This design was run with modified .lib files in place of the original ASAP7 PDK's. Gate delays, capacitances and power were changed (see the excerpt below), so these are not the results of the original ASAP7. The PDK's .lef, .gds and wire RC files are unchanged.

`src/rtl/snoop_bus_ctrl_pkg.sv`:
```
// Shared types and constants for the snooping bus controller: bus operations,
// fill-source encodings, MSI block-state codes and the controller FSM states.
package common;

   typedef enum logic [1:0] {
      OP_RD  = 2'd0,
      OP_WR  = 2'd1,
      OP_INV = 2'd2
   } bus_op_t;

   localparam logic [1:0] SOURCE_DMEM       = 2'd0;
   localparam logic [1:0] SOURCE_OTHER_PROC = 2'd1;

   localparam logic [1:0] BLOCK_STATE_I = 2'b00;
   localparam logic [1:0] BLOCK_STATE_S = 2'b01;
   localparam logic [1:0] BLOCK_STATE_M = 2'b10;

   typedef enum logic [2:0] {
      ST_IDLE,
      ST_SNOOP,
      ST_XFER,
      ST_MEM_WAIT,
      ST_INV,
      ST_DONE
   } bus_state_t;

   // Encoding 11 is not a legal MSI state and counts as "no copy held".
   function automatic logic holds_copy(input logic [1:0] st);
      return (st == BLOCK_STATE_S) || (st == BLOCK_STATE_M);
   endfunction

endpackage

```
`src/rtl/snoop_bus_ctrl_rr_arbiter.sv`:
```
// Round-robin picker: first requester found scanning upward from ptr_i, with wrap.
module rr_arbiter #(
   parameter int N = 2
) (
   input  logic [N-1:0]         req_i,
   input  logic [$clog2(N)-1:0] ptr_i,
   output logic [N-1:0]         gnt_o,
   output logic [$clog2(N)-1:0] idx_o,
   output logic                 valid_o
);

   localparam int IW = $clog2(N);

   logic [IW:0] cand;

   always_comb begin
      gnt_o   = '0;
      idx_o   = '0;
      valid_o = 1'b0;
      cand    = '0;
      for (int k = 0; k < N; k++) begin
         // ptr_i < N and k < N, so a single subtraction wraps the candidate.
         cand = {1'b0, ptr_i} + (IW+1)'(k);
         if (cand >= (IW+1)'(N)) cand = cand - (IW+1)'(N);
         if (!valid_o && req_i[cand[IW-1:0]]) begin
            valid_o              = 1'b1;
            idx_o                = cand[IW-1:0];
            gnt_o[cand[IW-1:0]]  = 1'b1;
         end
      end
   end

endmodule

```
`src/rtl/snoop_bus_ctrl.sv`:
```
// Snooping bus controller: round-robin arbitration of CPU misses/upgrades, one
// snoop cycle, then cache-to-cache transfer, memory fill or invalidate.
module snoop_bus_ctrl
   import common::*;
#(
   parameter int NUM_CPU = 2,
   parameter int ADDR_W  = 13,
   parameter int MEM_LAT = 4
) (
   input  logic                        clk,
   input  logic                        rst_n,
   input  logic [NUM_CPU-1:0]          req_rd,
   input  logic [NUM_CPU-1:0]          req_wr,
   input  logic [NUM_CPU-1:0]          req_inv,
   input  logic [NUM_CPU*ADDR_W-1:0]   req_addr,
   input  logic [NUM_CPU-1:0]          snoop_hit,
   input  logic [2*NUM_CPU-1:0]        snoop_state,
   output logic [NUM_CPU-1:0]          grant,
   output logic                        snoop_valid,
   output logic [ADDR_W-1:0]           snoop_addr,
   output logic [1:0]                  bus_op,
   output logic [NUM_CPU-1:0]          inv,
   output logic [NUM_CPU-1:0]          wb_req,
   output logic [1:0]                  datasel,
   output logic [$clog2(NUM_CPU)-1:0]  src_id,
   output logic [NUM_CPU-1:0]          done,
   output logic                        busy
);

   localparam int IW = $clog2(NUM_CPU);
   localparam logic [NUM_CPU-1:0] ONE = NUM_CPU'(1);

   bus_state_t          state_q, state_d;
   bus_op_t             op_q, op_d;
   logic [IW-1:0]       rr_ptr_q, rr_ptr_d;
   logic [IW-1:0]       owner_q, owner_d;
   logic [IW-1:0]       src_q, src_d;
   logic                src_m_q, src_m_d;
   logic [ADDR_W-1:0]   addr_q, addr_d;
   logic [NUM_CPU-1:0]  hit_q, hit_d;
   logic [3:0]          cnt_q, cnt_d;

   logic [NUM_CPU-1:0]  pending, arb_gnt, hit_vec, m_vec;
   logic [IW-1:0]       arb_idx, first_hit, first_m;
   logic                arb_valid;

   assign pending = req_rd | req_wr | req_inv;

   rr_arbiter #(.N(NUM_CPU)) u_arb (
      .req_i   (pending),
      .ptr_i   (rr_ptr_q),
      .gnt_o   (arb_gnt),
      .idx_o   (arb_idx),
      .valid_o (arb_valid)
   );

   // The owner's own snoop response is masked out of both vectors.
   always_comb begin
      hit_vec   = '0;
      m_vec     = '0;
      first_hit = '0;
      first_m   = '0;
      for (int i = 0; i < NUM_CPU; i++) begin
         if (snoop_hit[i] && (IW'(i) != owner_q)) begin
            hit_vec[i] = holds_copy(snoop_state[2*i +: 2]);
            m_vec[i]   = (snoop_state[2*i +: 2] == BLOCK_STATE_M);
         end
      end
      for (int i = NUM_CPU-1; i >= 0; i--) begin
         if (hit_vec[i]) first_hit = IW'(i);
         if (m_vec[i])   first_m   = IW'(i);
      end
   end

   always_ff @(posedge clk or negedge rst_n) begin
      if (!rst_n) begin
         state_q  <= ST_IDLE;
         op_q     <= OP_RD;
         rr_ptr_q <= '0;
         owner_q  <= '0;
         src_q    <= '0;
         src_m_q  <= 1'b0;
         addr_q   <= '0;
         hit_q    <= '0;
         cnt_q    <= '0;
      end else begin
         state_q  <= state_d;
         op_q     <= op_d;
         rr_ptr_q <= rr_ptr_d;
         owner_q  <= owner_d;
         src_q    <= src_d;
         src_m_q  <= src_m_d;
         addr_q   <= addr_d;
         hit_q    <= hit_d;
         cnt_q    <= cnt_d;
      end
   end

   always_comb begin
      state_d  = state_q;
      op_d     = op_q;
      rr_ptr_d = rr_ptr_q;
      owner_d  = owner_q;
      src_d    = src_q;
      src_m_d  = src_m_q;
      addr_d   = addr_q;
      hit_d    = hit_q;
      cnt_d    = cnt_q;
      case (state_q)
         ST_IDLE: begin
            if (arb_valid) begin
               owner_d = arb_idx;
               addr_d  = req_addr[arb_idx*ADDR_W +: ADDR_W];
               if (req_rd[arb_idx])      op_d = OP_RD;
               else if (req_wr[arb_idx]) op_d = OP_WR;
               else                      op_d = OP_INV;
               state_d = ST_SNOOP;
            end
         end
         ST_SNOOP: begin
            hit_d   = hit_vec;
            cnt_d   = '0;
            src_d   = '0;
            src_m_d = 1'b0;
            case (op_q)
               OP_RD: begin
                  if (|hit_vec) begin
                     src_d   = first_hit;
                     src_m_d = m_vec[first_hit];
                     state_d = ST_XFER;
                  end else begin
                     state_d = ST_MEM_WAIT;
                  end
               end
               OP_WR: begin
                  if (|m_vec) begin
                     src_d   = first_m;
                     src_m_d = 1'b1;
                     state_d = ST_XFER;
                  end else begin
                     state_d = ST_MEM_WAIT;
                  end
               end
               default: state_d = ST_INV;
            endcase
         end
         ST_XFER: state_d = ST_DONE;
         ST_MEM_WAIT: begin
            if (cnt_q == 4'(MEM_LAT-1)) state_d = ST_DONE;
            else                        cnt_d   = cnt_q + 4'd1;
         end
         ST_INV: state_d = ST_DONE;
         ST_DONE: begin
            rr_ptr_d = (owner_q == IW'(NUM_CPU-1)) ? '0 : owner_q + 1'b1;
            cnt_d    = '0;
            state_d  = ST_IDLE;
         end
         default: state_d = ST_IDLE;
      endcase
   end

   // All outputs decode registered state only.
   always_comb begin
      grant       = '0;
      snoop_valid = 1'b0;
      inv         = '0;
      wb_req      = '0;
      datasel     = SOURCE_DMEM;
      src_id      = '0;
      done        = '0;
      busy        = (state_q != ST_IDLE);
      snoop_addr  = addr_q;
      bus_op      = op_q;
      if (state_q != ST_IDLE) grant = ONE << owner_q;
      case (state_q)
         ST_SNOOP: snoop_valid = 1'b1;
         ST_XFER: begin
            datasel = SOURCE_OTHER_PROC;
            src_id  = src_q;
            if (op_q == OP_WR)              inv    = hit_q;
            if (op_q == OP_RD && src_m_q)   wb_req = ONE << src_q;
         end
         ST_MEM_WAIT: begin
            if (op_q == OP_WR && cnt_q == 4'd0) inv = hit_q;
         end
         ST_INV:  inv  = hit_q;
         ST_DONE: done = ONE << owner_q;
         default: ;
      endcase
   end

endmodule

```
`config.mk`:
```
export PLATFORM = asap7
export DESIGN_NAME = snoop_bus_ctrl
export DESIGN_NICKNAME = d
export VERILOG_FILES = /design/src/rtl/snoop_bus_ctrl_pkg.sv /design/src/rtl/snoop_bus_ctrl_rr_arbiter.sv /design/src/rtl/snoop_bus_ctrl.sv
export SDC_FILE = /design/constraint.sdc
export NUM_CORES = 1
export LEC_CHECK = 0
export BUFFER_PORTS_ARGS = -buffer_cell BUFx2_ASAP7_75t_R
export CORE_MARGIN = 1.2
export CORE_UTILIZATION = 45
export CORNER = WC
export DETAILED_ROUTE_END_ITERATION = 8
export PLACE_DENSITY_LB_ADDON = 0.08
export SLEW_MARGIN = 20
export SYNTH_ARGS = -nofsm -noshare
export SYNTH_HDL_FRONTEND = slang
export SYNTH_SLANG_ARGS = --single-unit
export WC_NLDM_LIB_FILES = /design/modified/asap7sc7p5t_AO_RVT_SS_nldm_211120.lib /design/modified/asap7sc7p5t_INVBUF_RVT_SS_nldm_220122.lib /design/modified/asap7sc7p5t_OA_RVT_SS_nldm_211120.lib /design/modified/asap7sc7p5t_SIMPLE_RVT_SS_nldm_211120.lib /design/modified/asap7sc7p5t_SEQ_RVT_SS_nldm_220123.lib
```
`constraint.sdc`:
```
# times in ps, capacitances in fF
create_clock -name clk -period 730 [get_ports clk]
set_clock_uncertainty 15 [all_clocks]
set_input_delay 0 -clock clk [delete_from_list [all_inputs] [get_ports clk]]
set_output_delay 0 -clock clk [all_outputs]
set_load 3 [all_outputs]
```
`asap7_excerpts/config.mk`:
```
# Excerpt of asap7/config.mk
# A value set with ?= is a default, which the design's own settings replace.
export DONT_USE_CELLS          = *x1p*_ASAP7* *xp*_ASAP7*
export DONT_USE_CELLS          += SDF* ICG*
export PLACE_DENSITY ?= 0.60
export MIN_ROUTING_LAYER       ?= M2
export MIN_CLK_ROUTING_LAYER   ?= M4
export MAX_ROUTING_LAYER       ?= M7
```
`asap7_excerpts/tech.lef`:
```
# Excerpt of asap7/lef/asap7_tech_1x_201209.lef
LAYER M1
  TYPE ROUTING ;
  DIRECTION VERTICAL ;
  PITCH 0.036 ;
  WIDTH 0.018 ;
END M1
LAYER M2
  TYPE ROUTING ;
  DIRECTION HORIZONTAL ;
  WIDTH 0.018 ;
  PITCH 0.045 0.036 ;
END M2
LAYER M3
  TYPE ROUTING ;
  DIRECTION VERTICAL ;
  PITCH 0.036 ;
  WIDTH 0.018 ;
END M3
LAYER M4
  TYPE ROUTING ;
  DIRECTION HORIZONTAL ;
  PITCH 0.048 ;
  WIDTH 0.024 ;
END M4
LAYER M5
  TYPE ROUTING ;
  DIRECTION VERTICAL ;
  PITCH 0.048 ;
  WIDTH 0.024 ;
END M5
LAYER M6
  TYPE ROUTING ;
  DIRECTION HORIZONTAL ;
  PITCH 0.064 ;
  WIDTH 0.032 ;
END M6
LAYER M7
  TYPE ROUTING ;
  DIRECTION VERTICAL ;
  PITCH 0.064 ;
  WIDTH 0.032 ;
  TYPE ROUTING ;
  DIRECTION VERTICAL ;
END M7
# Excerpt of asap7/lef/asap7sc7p5t_28_R_1x_220121a.lef
SITE asap7sc7p5t
  CLASS CORE ;
  SIZE 0.054 BY 0.270 ;
END asap7sc7p5t
```
`asap7_excerpts/setRC.tcl`:
```
# Excerpt of asap7/setRC.tcl
# Resistance in kohm and capacitance in fF, per um of wire. Final timing uses extracted values instead.
set_layer_rc -layer M2 -resistance 4.62311E-02 -capacitance 1.84542E-01
set_layer_rc -layer M3 -resistance 3.63251E-02 -capacitance 1.53955E-01
set_layer_rc -layer M4 -resistance 2.03083E-02 -capacitance 1.89434E-01
set_layer_rc -layer M5 -resistance 1.93005E-02 -capacitance 1.71593E-01
set_layer_rc -layer M6 -resistance 1.18619E-02 -capacitance 1.76146E-01
set_layer_rc -layer M7 -resistance 1.25311E-02 -capacitance 1.47030E-01
set_wire_rc -signal -resistance 3.23151E-02 -capacitance 1.73323E-01
set_wire_rc -clock -resistance 5.13971E-02 -capacitance 1.44549E-01
```
`asap7_excerpts/modified/cells.lib`:
```
/* modified .lib: these are not the original PDK's values */
/* An excerpt, not the whole library; the values are the modified ones that the flow read. Cells:
   for some kinds of gate, the type with the most instances after synthesis (run 1). Some cells of
   the worst setup path after synthesis (run 1) are included. Delay tables are given for some arcs
   of that path, cut to the rows and columns near its slews and loads. Of an arc's conditions, only
   those that set its delay on the path are kept. Further tables are examples, with their first few
   index points only. All files have the units and conditions of the first. Other cells, attributes
   and tables are omitted. */
/* /design/modified/asap7sc7p5t_AO_RVT_SS_nldm_211120.lib (modified) */
library (asap7sc7p5t_AO_RVT_SS_nldm_211120) {
  delay_model : table_lookup;
  capacitive_load_unit (1,ff);
  leakage_power_unit : "1pW";
  time_unit : "1ps";
  voltage_unit : "1V";
  input_threshold_pct_fall : 50;
  input_threshold_pct_rise : 50;
  nom_voltage : 0.63;
  output_threshold_pct_fall : 50;
  output_threshold_pct_rise : 50;
  slew_lower_threshold_pct_fall : 10;
  slew_lower_threshold_pct_rise : 10;
  slew_upper_threshold_pct_fall : 90;
  slew_upper_threshold_pct_rise : 90;
  lu_table_template (delay_template_7x7_x1) {
    variable_1 : input_net_transition;
    variable_2 : total_output_net_capacitance;
  }
  power_lut_template (power_template_7x7_x1) {
    variable_1 : input_transition_time;
    variable_2 : total_output_net_capacitance;
  }
  cell (AOI21x1_ASAP7_75t_R) {
    area : 0.11664;
    leakage_power () {
      value : 886.297;
    }
    pin (Y) {
      direction : output;
      function : "(!A1 * !B) + (!A2 * !B)";
      timing () {
        related_pin : "A1";
        timing_sense : negative_unate;
        timing_type : combinational;
        cell_rise (delay_template_7x7_x1) {
          index_1 ("5, 10");
          index_2 ("0.36, 0.72, 1.44");
          values ( \
            "10.3583, 12.4723, 16.5428", \
            "11.3807, 13.5102, 17.6395" \
          );
        }
      }
      internal_power () {
        related_pin : "B";
        when : "(!A1 * !A2)";
        rise_power (power_template_7x7_x1) {
          index_1 ("5, 10, 20");
          index_2 ("0.36, 0.72, 1.44");
          values ( \
            "0.254828, 0.257948, 0.260984", \
            "0.250436, 0.252091, 0.256386", \
            "0.245368, 0.246997, 0.248895" \
          );
        }
      }
    }
    pin (A1) {
      direction : input;
      capacitance : 0.885327;
    }
    pin (A2) {
      direction : input;
      capacitance : 0.761403;
    }
    pin (B) {
      direction : input;
      capacitance : 0.917061;
    }
  }
}
/* /design/modified/asap7sc7p5t_INVBUF_RVT_SS_nldm_220122.lib (modified) */
library (asap7sc7p5t_INVBUF_RVT_SS_nldm_211120) {
  lu_table_template (delay_template_7x7_x1) {
    variable_1 : input_net_transition;
    variable_2 : total_output_net_capacitance;
  }
  cell (BUFx2_ASAP7_75t_R) {
    area : 0.0729;
    leakage_power () {
      value : 1338.99;
    }
    pin (Y) {
      direction : output;
      function : "A";
    }
    pin (A) {
      direction : input;
      capacitance : 0.45585;
    }
  }
  cell (BUFx3_ASAP7_75t_R) {
    area : 0.08748;
    pin (Y) {
      direction : output;
      function : "A";
      timing () {
        related_pin : "A";
        timing_sense : positive_unate;
        timing_type : combinational;
        cell_fall (delay_template_7x7_x1) {
          index_1 ("20, 40");
          index_2 ("2.88, 5.76, 11.52");
          values ( \
            "29.7939, 34.8261, 43.7267", \
            "35.9589, 41.01, 49.907" \
          );
        }
      }
    }
    pin (A) {
      direction : input;
      capacitance : 0.528936;
    }
  }
  cell (INVx1_ASAP7_75t_R) {
    area : 0.04374;
    leakage_power () {
      value : 417.223;
    }
    pin (Y) {
      direction : output;
      function : "!A";
      timing () {
        related_pin : "A";
        timing_sense : negative_unate;
        timing_type : combinational;
        cell_rise (delay_template_7x7_x1) {
          index_1 ("5, 10, 20");
          index_2 ("0.72, 1.44");
          values ( \
            "6.65714, 9.79761", \
            "7.84269, 11.0048", \
            "10.1907, 13.4193" \
          );
        }
      }
    }
    pin (A) {
      direction : input;
      capacitance : 0.677156;
    }
  }
}
/* /design/modified/asap7sc7p5t_OA_RVT_SS_nldm_211120.lib (modified) */
library (asap7sc7p5t_OA_RVT_SS_nldm_211120) {
  lu_table_template (delay_template_7x7_x1) {
    variable_1 : input_net_transition;
    variable_2 : total_output_net_capacitance;
  }
  cell (OAI21x1_ASAP7_75t_R) {
    area : 0.11664;
    leakage_power () {
      value : 935.513;
    }
    pin (Y) {
      direction : output;
      function : "(!A1 * !A2) + (!B)";
      timing () {
        related_pin : "A1";
        timing_sense : negative_unate;
        timing_type : combinational;
        cell_rise (delay_template_7x7_x1) {
          index_1 ("5, 10");
          index_2 ("0.72, 1.44");
          values ( \
            "12.2408, 16.0285", \
            "13.3835, 17.1533" \
          );
        }
      }
    }
    pin (A1) {
      direction : input;
      capacitance : 0.832874;
    }
    pin (A2) {
      direction : input;
      capacitance : 0.708237;
    }
    pin (B) {
      direction : input;
      capacitance : 0.945724;
    }
  }
}
/* /design/modified/asap7sc7p5t_SIMPLE_RVT_SS_nldm_211120.lib (modified) */
library (asap7sc7p5t_SIMPLE_RVT_SS_nldm_211120) {
  lu_table_template (delay_template_7x7_x1) {
    variable_1 : input_net_transition;
    variable_2 : total_output_net_capacitance;
  }
  power_lut_template (power_template_7x7_x1) {
    variable_1 : input_transition_time;
    variable_2 : total_output_net_capacitance;
  }
  cell (AND2x2_ASAP7_75t_R) {
    area : 0.08748;
    leakage_power () {
      value : 1942.28;
    }
    pin (Y) {
      direction : output;
      function : "(A * B)";
      timing () {
        related_pin : "B";
        timing_sense : positive_unate;
        timing_type : combinational;
        cell_rise (delay_template_7x7_x1) {
          index_1 ("10, 20");
          index_2 ("1.44, 2.88");
          values ( \
            "19.8603, 23.6673", \
            "22.0178, 25.8144" \
          );
        }
      }
      internal_power () {
        related_pin : "B";
        rise_power (power_template_7x7_x1) {
          index_1 ("5, 10, 20");
          index_2 ("1.44, 2.88");
          values ( \
            "0.144402, 0.150694", \
            "0.142636, 0.148511", \
            "0.138943, 0.144384" \
          );
        }
      }
    }
    pin (A) {
      direction : input;
      capacitance : 0.55042;
    }
    pin (B) {
      direction : input;
      capacitance : 0.603177;
    }
  }
  cell (NAND2x1_ASAP7_75t_R) {
    area : 0.08748;
    leakage_power () {
      value : 581.343;
    }
    pin (Y) {
      direction : output;
      function : "(!A) + (!B)";
      timing () {
        related_pin : "A";
        timing_sense : negative_unate;
        timing_type : combinational;
        cell_rise (delay_template_7x7_x1) {
          index_1 ("5, 10");
          index_2 ("0.72, 1.44");
          values ( \
            "12.9827, 17.0994", \
            "14.4088, 18.5608" \
          );
        }
      }
    }
    pin (A) {
      direction : input;
      capacitance : 1.05438;
    }
    pin (B) {
      direction : input;
      capacitance : 1.05387;
    }
  }
  cell (NOR2x1_ASAP7_75t_R) {
    area : 0.08748;
    leakage_power () {
      value : 1393.11;
    }
    pin (Y) {
      direction : output;
      function : "(!A * !B)";
      timing () {
        related_pin : "A";
        timing_sense : negative_unate;
        timing_type : combinational;
        cell_rise (delay_template_7x7_x1) {
          index_1 ("5, 10, 20");
          index_2 ("0.72, 1.44, 2.88");
          values ( \
            "10.598, 14.132, 21.1231", \
            "11.8384, 15.3987, 22.4184", \
            "13.9857, 17.5726, 24.635" \
          );
        }
      }
    }
    pin (A) {
      direction : input;
      capacitance : 1.00602;
    }
    pin (B) {
      direction : input;
      capacitance : 1.02255;
    }
  }
  cell (OR3x1_ASAP7_75t_R) {
    area : 0.08748;
    leakage_power () {
      value : 733.061;
    }
    pin (Y) {
      direction : output;
      function : "(A) + (B) + (C)";
      timing () {
        related_pin : "C";
        timing_sense : positive_unate;
        timing_type : combinational;
        cell_fall (delay_template_7x7_x1) {
          index_1 ("20, 40");
          index_2 ("0.72, 1.44, 2.88, 5.76");
          values ( \
            "43.5124, 48.7022, 57.1888, 71.7408", \
            "46.9638, 52.1473, 60.6051, 75.1929" \
          );
        }
      }
    }
    pin (A) {
      direction : input;
      capacitance : 0.439343;
    }
    pin (B) {
      direction : input;
      capacitance : 0.408722;
    }
    pin (C) {
      direction : input;
      capacitance : 0.409139;
    }
  }
  cell (OR4x1_ASAP7_75t_R) {
    area : 0.10206;
    pin (Y) {
      direction : output;
      function : "(A) + (B) + (C) + (D)";
      timing () {
        related_pin : "D";
        timing_sense : positive_unate;
        timing_type : combinational;
        cell_fall (delay_template_7x7_x1) {
          index_1 ("20, 40");
          index_2 ("0.72, 1.44");
          values ( \
            "56.1227, 62.0615", \
            "59.1183, 65.0641" \
          );
        }
      }
    }
    pin (A) {
      direction : input;
      capacitance : 0.44319;
    }
    pin (B) {
      direction : input;
      capacitance : 0.407904;
    }
    pin (C) {
      direction : input;
      capacitance : 0.404682;
    }
    pin (D) {
      direction : input;
      capacitance : 0.419957;
    }
  }
  cell (TIEHIx1_ASAP7_75t_R) {
    area : 0.04374;
    leakage_power () {
      value : 0.744823;
    }
    pin (H) {
      direction : output;
      function : "1";
    }
  }
  cell (XOR2x2_ASAP7_75t_R) {
    area : 0.16038;
    leakage_power () {
      value : 2501.56;
    }
    pin (Y) {
      direction : output;
      function : "(A * !B) + (!A * B)";
      timing () {
        related_pin : "B";
        timing_sense : negative_unate;
        timing_type : combinational;
        when : "A";
        cell_rise (delay_template_7x7_x1) {
          index_1 ("20, 40");
          index_2 ("1.44, 2.88");
          values ( \
            "37.8371, 42.0851", \
            "42.5526, 46.7889" \
          );
        }
      }
    }
    pin (A) {
      direction : input;
      capacitance : 0.762529;
    }
    pin (B) {
      direction : input;
      capacitance : 0.81104;
    }
  }
}
/* /design/modified/asap7sc7p5t_SEQ_RVT_SS_nldm_220123.lib (modified) */
library (asap7sc7p5t_SEQ_RVT_SS_nldm_220123) {
  lu_table_template (delay_template_7x7) {
    variable_1 : input_net_transition;
    variable_2 : total_output_net_capacitance;
  }
  power_lut_template (passive_power_template_7x1) {
    variable_1 : input_transition_time;
  }
  cell (DFFASRHQNx1_ASAP7_75t_R) {
    area : 0.37908;
    leakage_power () {
      value : 3764.13;
    }
    pin (QN) {
      direction : output;
      function : "IQN";
      timing () {
        related_pin : "CLK";
        timing_sense : non_unate;
        timing_type : rising_edge;
        cell_fall (delay_template_7x7) {
          index_1 ("5, 10");
          index_2 ("0.72, 1.44, 2.88");
          values ( \
            "97.2178, 108.535, 125.712", \
            "99.4347, 110.777, 127.957" \
          );
        }
      }
    }
    pin (CLK) {
      direction : input;
      capacitance : 0.48172;
      internal_power () {
        when : "(!D * !RESETN * !SETN * !QN)";
        rise_power (passive_power_template_7x1) {
          index_1 ("5, 10, 20");
          values ( \
            "0.17406, 0.172771, 0.170729" \
          );
        }
      }
    }
    pin (D) {
      direction : input;
      capacitance : 0.58587;
    }
    pin (RESETN) {
      direction : input;
      capacitance : 0.781468;
    }
    pin (SETN) {
      direction : input;
      capacitance : 1.13932;
    }
    ff (IQN,IQNN) {
      clear : "!SETN";
      clocked_on : "CLK";
      next_state : "!D";
      preset : "!RESETN";
    }
  }
}
```
The following results are with the modified .lib, not the original.
The excerpt's cells in the synthesized netlist (run 1)
{"cell": "INVx1", "n": 30, "area_um2": 1.312}
{"cell": "DFFASRHQNx1", "n": 28, "area_um2": 10.614}
{"cell": "AND2x2", "n": 20, "area_um2": 1.750}
{"cell": "AOI21x1", "n": 14, "area_um2": 1.633}
{"cell": "NAND2x1", "n": 11, "area_um2": 0.962}
{"cell": "BUFx2", "n": 10, "area_um2": 0.729}
{"cell": "NOR2x1", "n": 8, "area_um2": 0.700}
{"cell": "OAI21x1", "n": 5, "area_um2": 0.583}
{"cell": "XOR2x2", "n": 4, "area_um2": 0.642}
{"cell": "OR3x1", "n": 4, "area_um2": 0.350}
{"cell": "OR4x1", "n": 3, "area_um2": 0.306}
{"cell": "BUFx3", "n": 3, "area_um2": 0.262}
{"cell": "TIEHIx1", "n": 1, "area_um2": 0.044}
{"cell": "other types (19)", "n": 52, "area_um2": 6.648}
{"cell": "total", "n": 193, "area_um2": 26.536}

Cell delays on the worst setup path before layout (run 1)
Ideal clock, no wire load.
{"block": "synth_path_start", "kind": "reg-to-reg", "launch_clk_at_ps": 0.0}
{"cell": "DFFASRHQNx1", "arc": "CLK to QN", "edges": "rise to fall", "input_slew_ps": 0.0, "load_cap_fF": 0.53, "cell_delay_ps": 92.0}
{"cell": "BUFx3", "arc": "A to Y", "edges": "fall to fall", "input_slew_ps": 39.3, "load_cap_fF": 6.73, "cell_delay_ps": 42.3}
{"cell": "OR3x1", "arc": "C to Y", "edges": "fall to fall", "input_slew_ps": 26.5, "load_cap_fF": 1.86, "cell_delay_ps": 52.3}
{"cell": "OR4x1", "arc": "D to Y", "edges": "fall to fall", "input_slew_ps": 28.3, "load_cap_fF": 1.42, "cell_delay_ps": 63.2}
{"cell": "XOR2x2", "arc": "B to Y", "edges": "fall to rise", "input_slew_ps": 29.1, "load_cap_fF": 0.60, "cell_delay_ps": 37.5}
{"cell": "AND2x2", "arc": "B to Y", "edges": "rise to rise", "input_slew_ps": 10.6, "load_cap_fF": 0.59, "cell_delay_ps": 17.7}
{"block": "synth_path_end", "t_arrival_ps": 305.0, "required_time_ps": 675.4, "path_slack_ps": 370.4}

The following results are with the modified .lib, not the original.
==> out/qor.csv, run 1 <==
stage,metric,value,unit
run_status,status,"finished, final reports clean",
yosys,synthAdderAreaFrac,0,%
global_routing,grt_pass1_wl,1053,um
route,via_per_inst,5.664,
floorplanning,num_rows,27,
clock_network,cts.clk_slew.worst_paths,64,ps
yosys,synth_top_area_cell,DFFASRHQNx1,
timing,drv_slew,0,
yosys,yosysWarningCount,1,
timing,setup_tns,0,ps
layout,ff_latch_area,10.61,um^2
floorplanning,die_area,101.6,um^2
yosys,synth_simple_gate_area_share,20.71,%
yosys,ys_types,32,
route,routedWlPerCell,1.493,um
placed_design,hpwl,428.4,um
critical_path,critPathKind,reg -> reg,
critical_path,startpoint_type,flip-flop,
floorplanning,core_area,55.51,um^2
clock_network,hold_buffers,101,
floorplanning,die_h,10.08,um
timing,period_share,77.05,%
timing,slew_headroom,42.23,%
placed_design,gp_congestion,0.5649,
route,drt_iter0_markers,40,
yosys,syn-cell-area,26.54,um^2
power_and_ir_drop,p_per_area,5560,nW/um^2
layout,final_util,73.63,%
power_and_ir_drop,totalPowerFinal,227.2,uW
power_and_ir_drop,leakage,0.3134,uW
yosys,ys_ff_latch,28,
route,wirelength,654,um
power_and_ir_drop,vdd_drop_max,1.382,mV
clock_network,postCtsSetupRepairBufs,0,
yosys,syn-instance-count,193,
clock_network,clock-sinks,28,
floorplanning,fp.dieW,10.08,um
yosys,synth_compound_area_share,25.44,%
layout,fillerInstances,275,
global_routing,grt_overflow,0,
layout,final_area,40.87,um^2
global_routing,grt_pass1_vias,2444,
layout,final_cell_mix,"180 x BUFx2, 30 x INVx1, 28 x DFFASRHQNx1, 28 x TIEHIx1, 20 x AND2x2",
timing,setup_violations,0,
layout,multi_input_area,12.89,um^2
yosys,synth_comb_area_leader,compound AO/OA/AOI/OAI gates,
timing,hold_viol_final,0,
floorplanning,ioPinCount,68,
clock_network,post_cts_resized,0,
critical_path,critPathRequiredTime,756,ps
route,ant_nets,0,
layout,final_common_cell,BUFx2,
route,drc,0,
clock_network,cts_buffer_depth,2,
yosys,yosysSeqAreaShare,40.00,%
min_path,hp-class,in -> reg,
placed_design,dpl_cell_area,32.56,um^2
timing,rsz0062_at_grt,no,
global_routing,grtUsageTotal,7.992,%
clock_network,htreeDepth,1,
yosys,yosys.area.top_type_share,40.00,%
critical_path,crit_fanout,15,
route,num_vias,2481,
layout,nets,426,
timing,max_freq,1778,MHz
route,drt_pass1_iterations,4,
timing,tightestPinTransition,184.9,ps
floorplanning,start_util,47.81,%
timing,finalCriticalPeriod,562.4,ps
clock_network,clkLatencyLatePin,68,ps
critical_path,end_kind,flip-flop,
clock_network,cts_buffers,3,
layout,drive_above_1_share,55.21,%
global_routing,grt_max_degree,29,
yosys,synthXorXnorAreaFrac,2.418,%
yosys,avgSynthCellArea,0.1375,um^2
critical_path,worstPathArrival,588,ps
yosys,synthTopCellsByArea,"DFFASRHQNx1 40%, AOI211x1 8.6%, AND2x2 6.6%",
clock_network,cts_tree,done,
placed_design,numPortBuffers,66,
layout,diodes,0,
layout,syn2layout_area_growth,54.01,%
clock_network,clockRootBuffer,BUFx2,
flow_run,drv_cap,0,
layout make-up:
cell class | count | share of cell area [%]
clock buffer | 3 | 0.5351
inverter | 30 | 3.211
multi-input combinational | 116 | 31.54
timing repair buffer | 178 | 31.79
sequential | 28 | 25.97
tap | 54 | 3.853
tie | 29 | 3.104
where the power goes:
part           internal [uW]  leakage (uW)  switching, uW
sequential              46.9        0.0623           20.1
combinational           77.0         0.249           68.8
clock                   3.67       0.00201           10.4
total                    128         0.313           99.4
cell families after synthesis:
| logic type | after synthesis |
|---|---|
| flip-flops | 28 |
| AO/OA/AOI/OAI | 51 |
| AND/OR/NAND/NOR | 61 |
| other | 2 |
| XOR/XNOR | 4 |
| buffers and inverters | 47 |
per-layer routing:
metal,routed length (um),GRT usage (%)
M4,63,3.266
M3,329,17.17
M7,0,0
M2,220,15.11
M6,0,0
M5,41,3.265
per-stage QoR:
stage	worst slack [ps]	std cells	hold WS, ps
5_1_grt	146.3	438	0.2264
3_3_place_gp	244.5	324	12.17
2_1_floorplan	370.4	220	-49.18
6_report	167.6	438	1.672
4_1_cts	169.7	428	-22.65
3_5_place_dp	240.9	324	13.23
critical path: stages, from the launching register on:
cell         delay, ps
DFFASRHQNx1        182
AND3x2              61
NAND2x1             62
BUFx3               67
AO221x2             52
BUFx2               30
OAI22x1             16
BUFx2               29
BUFx2               21
registers in the layout, summed over array words and instances, names as in the netlist:
signal and flops:
owner_q 1, bus_op 2, src_m_q 1, src_q 1, rr_ptr_q 1, snoop_addr 13
cnt_q 4, state_q 3, hit_q 2
path summary, 6_finish.rpt:
kind,from,end,slack (ps),cells past startpoint
worst max-delay path,state_q[2],bus_op[1],168,8
worst min-delay path,req_addr[5],snoop_addr[5],2,7
worst max register to register,state_q[2],bus_op[1],168,8
worst min register to register,hit_q[0],hit_q[0],78,1
max in group asynchronous,rst_n,state_q[1],645,5
min in group asynchronous,rst_n,hit_q[1],2,5
Yosys cell counts, drive strengths merged:
master     count
AND2          20
AND3           9
AND4           3
AND5           2
AO21           5
AO22           2
AO221          1
AO32           3
AOI21         14
AOI211        13
AOI22          1
BUF           17
DFFASRHQN     28
INV           30
NAND2         11
NOR2           8
OA21           2
OA211          1
OA33           1
OAI21          5
OAI22          3
OR2            1
OR3            4
OR4            3
TIEHI          1
TIELO          1
XOR2           4
Note: power is estimated with default switching activity, not from simulation.
==> run 2, diff against run 1 <==
==> constraint.sdc (replaced) <==
# times in ps, capacitances in fF
create_clock -name clk -period 520 [get_ports clk]
set_clock_uncertainty 15 [all_clocks]
set_input_delay 0 -clock clk [delete_from_list [all_inputs] [get_ports clk]]
set_output_delay 0 -clock clk [all_outputs]
set_load 3 [all_outputs]
The following results are with the modified .lib, not the original.
==> run 2 against run 1 <==
  * First-iteration DRC count fell by 2.5%
  * Utilization increased by 1.5 points
  * Clock-buffer cell count increased by 1
  * Sequential share of layout area fell by 0.53 points
  * Non-clock buffer count rose by 9
==> out/qor.csv, run 2 (synthesized netlist as in run 1, its figures left out) <==
stage,metric,value,unit,change
floorplanning,fp.dieW,10.08,um,unchanged
critical_path,slowest_delay,176,ps,-5 ps
timing,setup_tns,0,ps,unchanged
global_routing,grt_pass1_vias,2442,,-0.082%
clock_network,htreeDepth,1,,unchanged
global_routing,grt_overflow,0,,unchanged
layout,syn2layout_area_growth,57.20,%,
timing,setup_violations,0,,unchanged
layout,diodes,0,,unchanged
placed_design,dpl_worst_slack,101.6,ps,-139.4 ps
timing,period_share,92.76,%,+16 points
power_and_ir_drop,leakage,0.3224,uW,+2.9%
clock_network,post_cts_resized,0,,unchanged
critical_path,r2r_setup_slack,38,ps,-130 ps
critical_path,path_common_cell,BUFx2,,
placed_design,gp_congestion,0.5690,,+0.73%
clock_network,cts_tree,done,,
min_path,whs_path_depth,7,,unchanged
critical_path,critPathBufInv,3,,-1
power_and_ir_drop,totalPowerFinal,327.4,uW,+44%
critical_path,worstPathArrival,510,ps,-78 ps
timing,max_freq,2073,MHz,+17%
global_routing,grtUsageTotal,7.845,%,-0.15 points
flow_run,drv_cap,0,,unchanged
route,num_vias,2524,,+1.7%
critical_path,timing.rr.start,state_q[0],,
clock_network,clock-sinks,28,,unchanged
floorplanning,ioPinCount,68,,unchanged
min_path,hp-start,req_addr[6],,
timing,drv_slew,0,,unchanged
clock_network,cts_buffers,3,,unchanged
layout,multi_input_area,12.89,um^2,unchanged
critical_path,critPathKind,reg -> reg,,
critical_path,path_cells,"AND3x2, NAND2x1, BUFx3, AOI211x1, BUFx2, AOI21x1, BUFx2",,
layout,final_cell_mix,"186 x BUFx2, 30 x INVx1, 28 x DFFASRHQNx1, 28 x TIEHIx1, 20 x AND2x2",,
clock_network,cts.clk_slew.worst_paths,71,ps,+7 ps
floorplanning,num_rows,27,,unchanged
critical_path,worst_path_max_delay_cell,DFFASRHQNx1,,
timing,whs,2.032,ps,+0.3596 ps
power_and_ir_drop,vdd_drop_max,2.352,mV,+70%
critical_path,startpoint_type,flip-flop,,
floorplanning,start_util,47.81,%,unchanged
floorplanning,die_h,10.08,um,unchanged
timing,finalWorstSetupSlack,37.65,ps,-129.9 ps
min_path,hp-class,in -> reg,,
timing,rsz0062_at_grt,no,,
clock_network,clkLatencyLatePin,70,ps,+2 ps
route,ant_nets,0,,unchanged
route,drt_iter0_markers,39,,-2.5%
timing,tightestPinTransition,183.3,ps,-1.593 ps
floorplanning,die_area,101.6,um^2,unchanged
critical_path,worstRegToRegCells,7,,-1
placed_design,numPortBuffers,66,,unchanged
layout,drive_above_1_share,56.35,%,+1.1 points
route,via_per_inst,5.634,,-0.54%
clock_network,cts_buffer_depth,2,,unchanged
min_path,whs_endpoint,snoop_addr[6],,
clock_network,hold_buffers,102,,+0.99%
layout,nets,435,,+2.1%
route,drt_pass1_iterations,3,,-1
critical_path,end_kind,flip-flop,,
critical_path,crit_fanout,14,,-1
timing,slew_headroom,42.73,%,+0.50 points
global_routing,grt_max_degree,29,,unchanged
route,drc,0,,unchanged
run_status,status,"finished, final reports clean",,
placed_design,hpwl,417.2,um,-2.6%
placed_design,dpl_cell_area,32.82,um^2,+0.81%
clock_network,clockRootBuffer,BUFx2,,
floorplanning,core_area,55.51,um^2,unchanged
layout,ff_latch_area,10.61,um^2,unchanged
route,routedWlPerCell,1.449,um,-3.0%
timing,hold_viol_final,0,,unchanged
critical_path,critPathRequiredTime,548,ps,-208 ps
layout,fillerInstances,295,,+7.3%
power_and_ir_drop,p_per_area,7849,nW/um^2,+41%
global_routing,grt_pass1_wl,1027,um,-2.5%
critical_path,r2r_end,snoop_addr[6],,
clock_network,postCtsSetupRepairBufs,0,,unchanged
layout,final_common_cell,BUFx2,,
timing,finalCriticalPeriod,482.4,ps,-80.08 ps
route,wirelength,649,um,-0.76%
critical_path,path_delay_family,flip-flops,,
layout,largest_reg_flops,13,,unchanged
layout,final_area,41.71,um^2,+2.1%
run 2: cell types whose count changed in the layout (fill, tap and decap cells not counted), sizes merged:
cell,change
BUF,+10
run 2: how the worst max path moves through the flow:
stage,from,to,cells after the start
finish,state_q[0],snoop_addr[6],7
global route,state_q[0],snoop_addr[6],7
CTS,state_q[0],snoop_addr[6],7
detailed placement,state_q[0],snoop_addr[4],5
global placement,state_q[0],snoop_addr[3],5
floorplan,state_q[1],cnt_q[3],5
run 2: through the flow:
stage,instances,utilization (%)
6_report,448,75.15
5_1_grt,448,75.15
4_1_cts,433,73.18
3_5_place_dp,327,59.13
3_3_place_gp,327,59.13
2_1_floorplan,220,-
run 2: report_power, final:
part | total, uW | leakage, uW | switching, uW | internal, uW
sequential | 90.9 | 0.0623 | 25.0 | 65.8
clock | 25.3 | 0.00402 | 15.8 | 9.42
combinational | 211 | 0.256 | 100 | 111
total | 327 | 0.322 | 141 | 186
run 2: worst register-to-register path, stage delays in order (launching register included):
cell and delay (ps):
DFFASRHQNx1 176, AND3x2 43, NAND2x1 58, BUFx3 67
AOI211x1 24, BUFx2 33, AOI21x1 15, BUFx2 26
run 2: layer usage:
metal | GRT usage, % | routed length [um] | vias to the layer above
M1 | - | - | 1015
M2 | 14.18 | 212 | 1332
M3 | 16.92 | 329 | 142
M4 | 3.750 | 73 | 35
M5 | 3.265 | 35 | 0
M6 | 0 | 0 | 0
M7 | 0 | 0 | -
run 2: cell type report:
| cell class | count | area share [%] |
|---|---|---|
| timing repair buffer | 187 | 32.82 |
| multi-input combinational | 116 | 30.90 |
| sequential | 28 | 25.45 |
| tap | 54 | 3.775 |
| inverter | 30 | 3.146 |
| tie | 29 | 3.041 |
| clock buffer | 4 | 0.8738 |
==> run 3, diff against run 2 <==
--- a/config.mk
+++ b/config.mk
@@ -6,6 +6,7 @@
 export NUM_CORES = 1
 export LEC_CHECK = 0
 export BUFFER_PORTS_ARGS = -buffer_cell BUFx2_ASAP7_75t_R
+export CORE_ASPECT_RATIO = 1.25
 export CORE_MARGIN = 1.2
 export CORE_UTILIZATION = 45
 export CORNER = WC
The following results are with the modified .lib, not the original.
==> run 3 against run 2 <==
  * Sequential power down 2%
  * Largest power group unchanged
  * Maximum frequency up 1.1%
  * Largest cell class unchanged
  * Register-to-register slack better by 5 ps
  * Clock power down 12%
  * Critical path type unchanged
  * Critical endpoint unchanged
  * Final cell count up 2.9%
  * Flip-flop and latch count unchanged
==> out/qor.csv, run 3 (synthesized netlist as in run 1, its figures left out) <==
stage,metric,value,unit,change
global_routing,grt_pass1_wl,1063,um,+3.5%
critical_path,worst_path_max_delay_cell,DFFASRHQNx1,,
placed_design,numPortBuffers,66,,unchanged
timing,slew_headroom,42.27,%,-0.46 points
floorplanning,fp.dieW,9.268,um,-8.0%
timing,period_share,91.79,%,-0.97 points
route,drt_pass1_iterations,3,,unchanged
critical_path,slowest_delay,134,ps,-42 ps
critical_path,worstPathArrival,509,ps,-2 ps
clock_network,clock-sinks,28,,unchanged
clock_network,clockRootBuffer,BUFx2,,
flow_run,drv_cap,0,,unchanged
min_path,hp-class,in -> reg,,
critical_path,end_kind,flip-flop,,
critical_path,timing.rr.start,state_q[0],,
critical_path,critPathBufInv,4,,+1
route,wirelength,721,um,+11%
global_routing,m3_usage,17.71,%,+0.79 points
route,via_per_inst,5.627,,-0.12%
placed_design,dpl.cell_count,335,,+2.4%
layout,final_common_cell,BUFx2,,
floorplanning,num_rows,31,,+15%
global_routing,grt_pass1_vias,2559,,+4.8%
timing,setup_tns,0,ps,unchanged
floorplanning,core_area,56.95,um^2,+2.6%
timing,drv_slew,0,,unchanged
global_routing,grt_util_m2,14.01,%,-0.17 points
route,drt_iter0_markers,18,,-54%
global_routing,grtUsageTotal,7.802,%,-0.042 points
global_routing,busiest_layer,M3,,
route,num_vias,2594,,+2.8%
floorplanning,die_h,10.99,um,+9.0%
layout,final_cell_mix,"191 x BUFx2, 30 x INVx1, 28 x DFFASRHQNx1, 28 x TIEHIx1, 20 x AND2x2",,
route,drc,0,,unchanged
power_and_ir_drop,leakage,0.3265,uW,+1.3%
clock_network,htreeDepth,1,,unchanged
timing,hold_viol_final,0,,unchanged
critical_path,startpoint_type,flip-flop,,
power_and_ir_drop,vdd_drop_max,2.144,mV,-8.9%
floorplanning,start_util,46.60,%,-1.2 points
placed_design,hpwl,428.5,um,+2.7%
min_path,hp-start,req_addr[8],,
layout,nets,440,,+1.1%
global_routing,grt_overflow,0,,unchanged
critical_path,critPathRequiredTime,551,ps,+3 ps
route,routedWlPerCell,1.564,um,+8.0%
layout,syn2layout_area_growth,59.17,%,
layout,multi_input_area,12.89,um^2,unchanged
critical_path,path_common_cell,BUFx2,,
layout,fin_cells,461,,+2.9%
critical_path,crit_fanout,18,,+4
critical_path,path_delay_family,buffers and inverters,,
timing,rsz0062_at_grt,no,,
layout,diodes,0,,unchanged
clock_network,cts_tree,done,,
placed_design,gp_congestion,0.5319,,-6.5%
layout,drive_above_1_share,56.89,%,+0.55 points
global_routing,grt_max_degree,29,,unchanged
run_status,status,"finished, final reports clean",,
floorplanning,die_area,101.8,um^2,+0.22%
critical_path,path_cells,"AND3x2, NAND2x1, BUFx3, AOI211x1, BUFx2, BUFx2, AOI21x1, BUFx2",,
clock_network,cts_buffers,3,,unchanged
layout,fillerInstances,284,,-3.7%
timing,setup_violations,0,,unchanged
clock_network,cts_buffer_depth,2,,unchanged
timing,tightestPinTransition,184.7,ps,+1.472 ps
global_routing,grtUsagem4,2.966,%,-0.78 points
route,ant_nets,0,,unchanged
power_and_ir_drop,p_per_area,7813,nW/um^2,-0.47%
critical_path,critPathKind,reg -> reg,,
clock_network,clkLatencyLatePin,72,ps,+2 ps
critical_path,crit_start,state_q[0],,
timing,finalCriticalPeriod,477.3,ps,-5.020 ps
floorplanning,ioPinCount,68,,unchanged
timing,max_freq,2095,MHz,+1.1%
clock_network,cts.clk_slew.worst_paths,70,ps,about the same
layout,ff_latch_area,10.61,um^2,unchanged
clock_network,post_cts_resized,0,,unchanged
layout,largest_reg_flops,13,,unchanged
## run 3: cell types whose count changed in the layout (fill, tap and decap cells not counted), sizes merged
cell,delta
BUF,+4
INV,+1
## run 3: routing by layer
layer,wire length [um],share of wire (%)
M2,224,31
M3,400,55
M4,62,8.6
M5,35,4.9
M6,0,0
M7,0,0
## run 3: what timing repair did
item	CTS	global route
setup buffers	0	0
hold endpoints to repair	49	10
hold buffers	103	19
## run 3: power breakdown
| part | total (uW) | internal, uW | switching [uW] | leakage [uW] |
|---|---|---|---|---|
| Sequential | 88.9 | 65.8 | 23.0 | 0.0623 |
| Combinational | 219 | 114 | 105 | 0.262 |
| Clock | 22.3 | 5.76 | 16.5 | 0.00263 |
## run 3: area by class of cell
type	count	share of cell area [%]
Timing Repair Buffer	192	33.28
Multi-Input combinational cell	116	30.51
Sequential cell	28	25.13
Tap cell	62	4.280
Inverter	30	3.107
Tie cell	29	3.003
Clock buffer	3	0.5178
Clock inverter	1	0.1726
## run 3: worst register-to-register path: cells and delay by family, from the launching register on
kind            cells  stage delay [ps]
buf+inv             4              161
flops               1              134
simple gates        2              102
compound gates      2               41
## run 3: path summary, 6_finish.rpt
kind                                  to  slack, ps  cells past startpoint
setup / recovery           snoop_addr[6]         43                      8
hold / removal             snoop_addr[8]          1                      7
setup reg to reg           snoop_addr[6]         43                      8
hold reg to reg                 hit_q[1]         76                      1
max in group asynchronous        src_m_q        417                      6
min in group asynchronous  snoop_addr[4]         19                      6
## run 3: through the flow
step           util, %  worst slack [ps]  total power, uW  hold WS (ps)  instance area (um^2)
6_report         74.17             42.67            330.0         1.318                 42.24
5_1_grt          74.17             25.69            343.8         1.065                 42.24
4_1_cts          71.74             49.93            325.1        -32.38                 40.85
3_5_place_dp     58.04             128.2            259.2         13.62                 33.05
3_3_place_gp     58.04             129.0            258.2         12.95                 33.05
2_1_floorplan        -             160.4            232.7        -49.18                 27.72
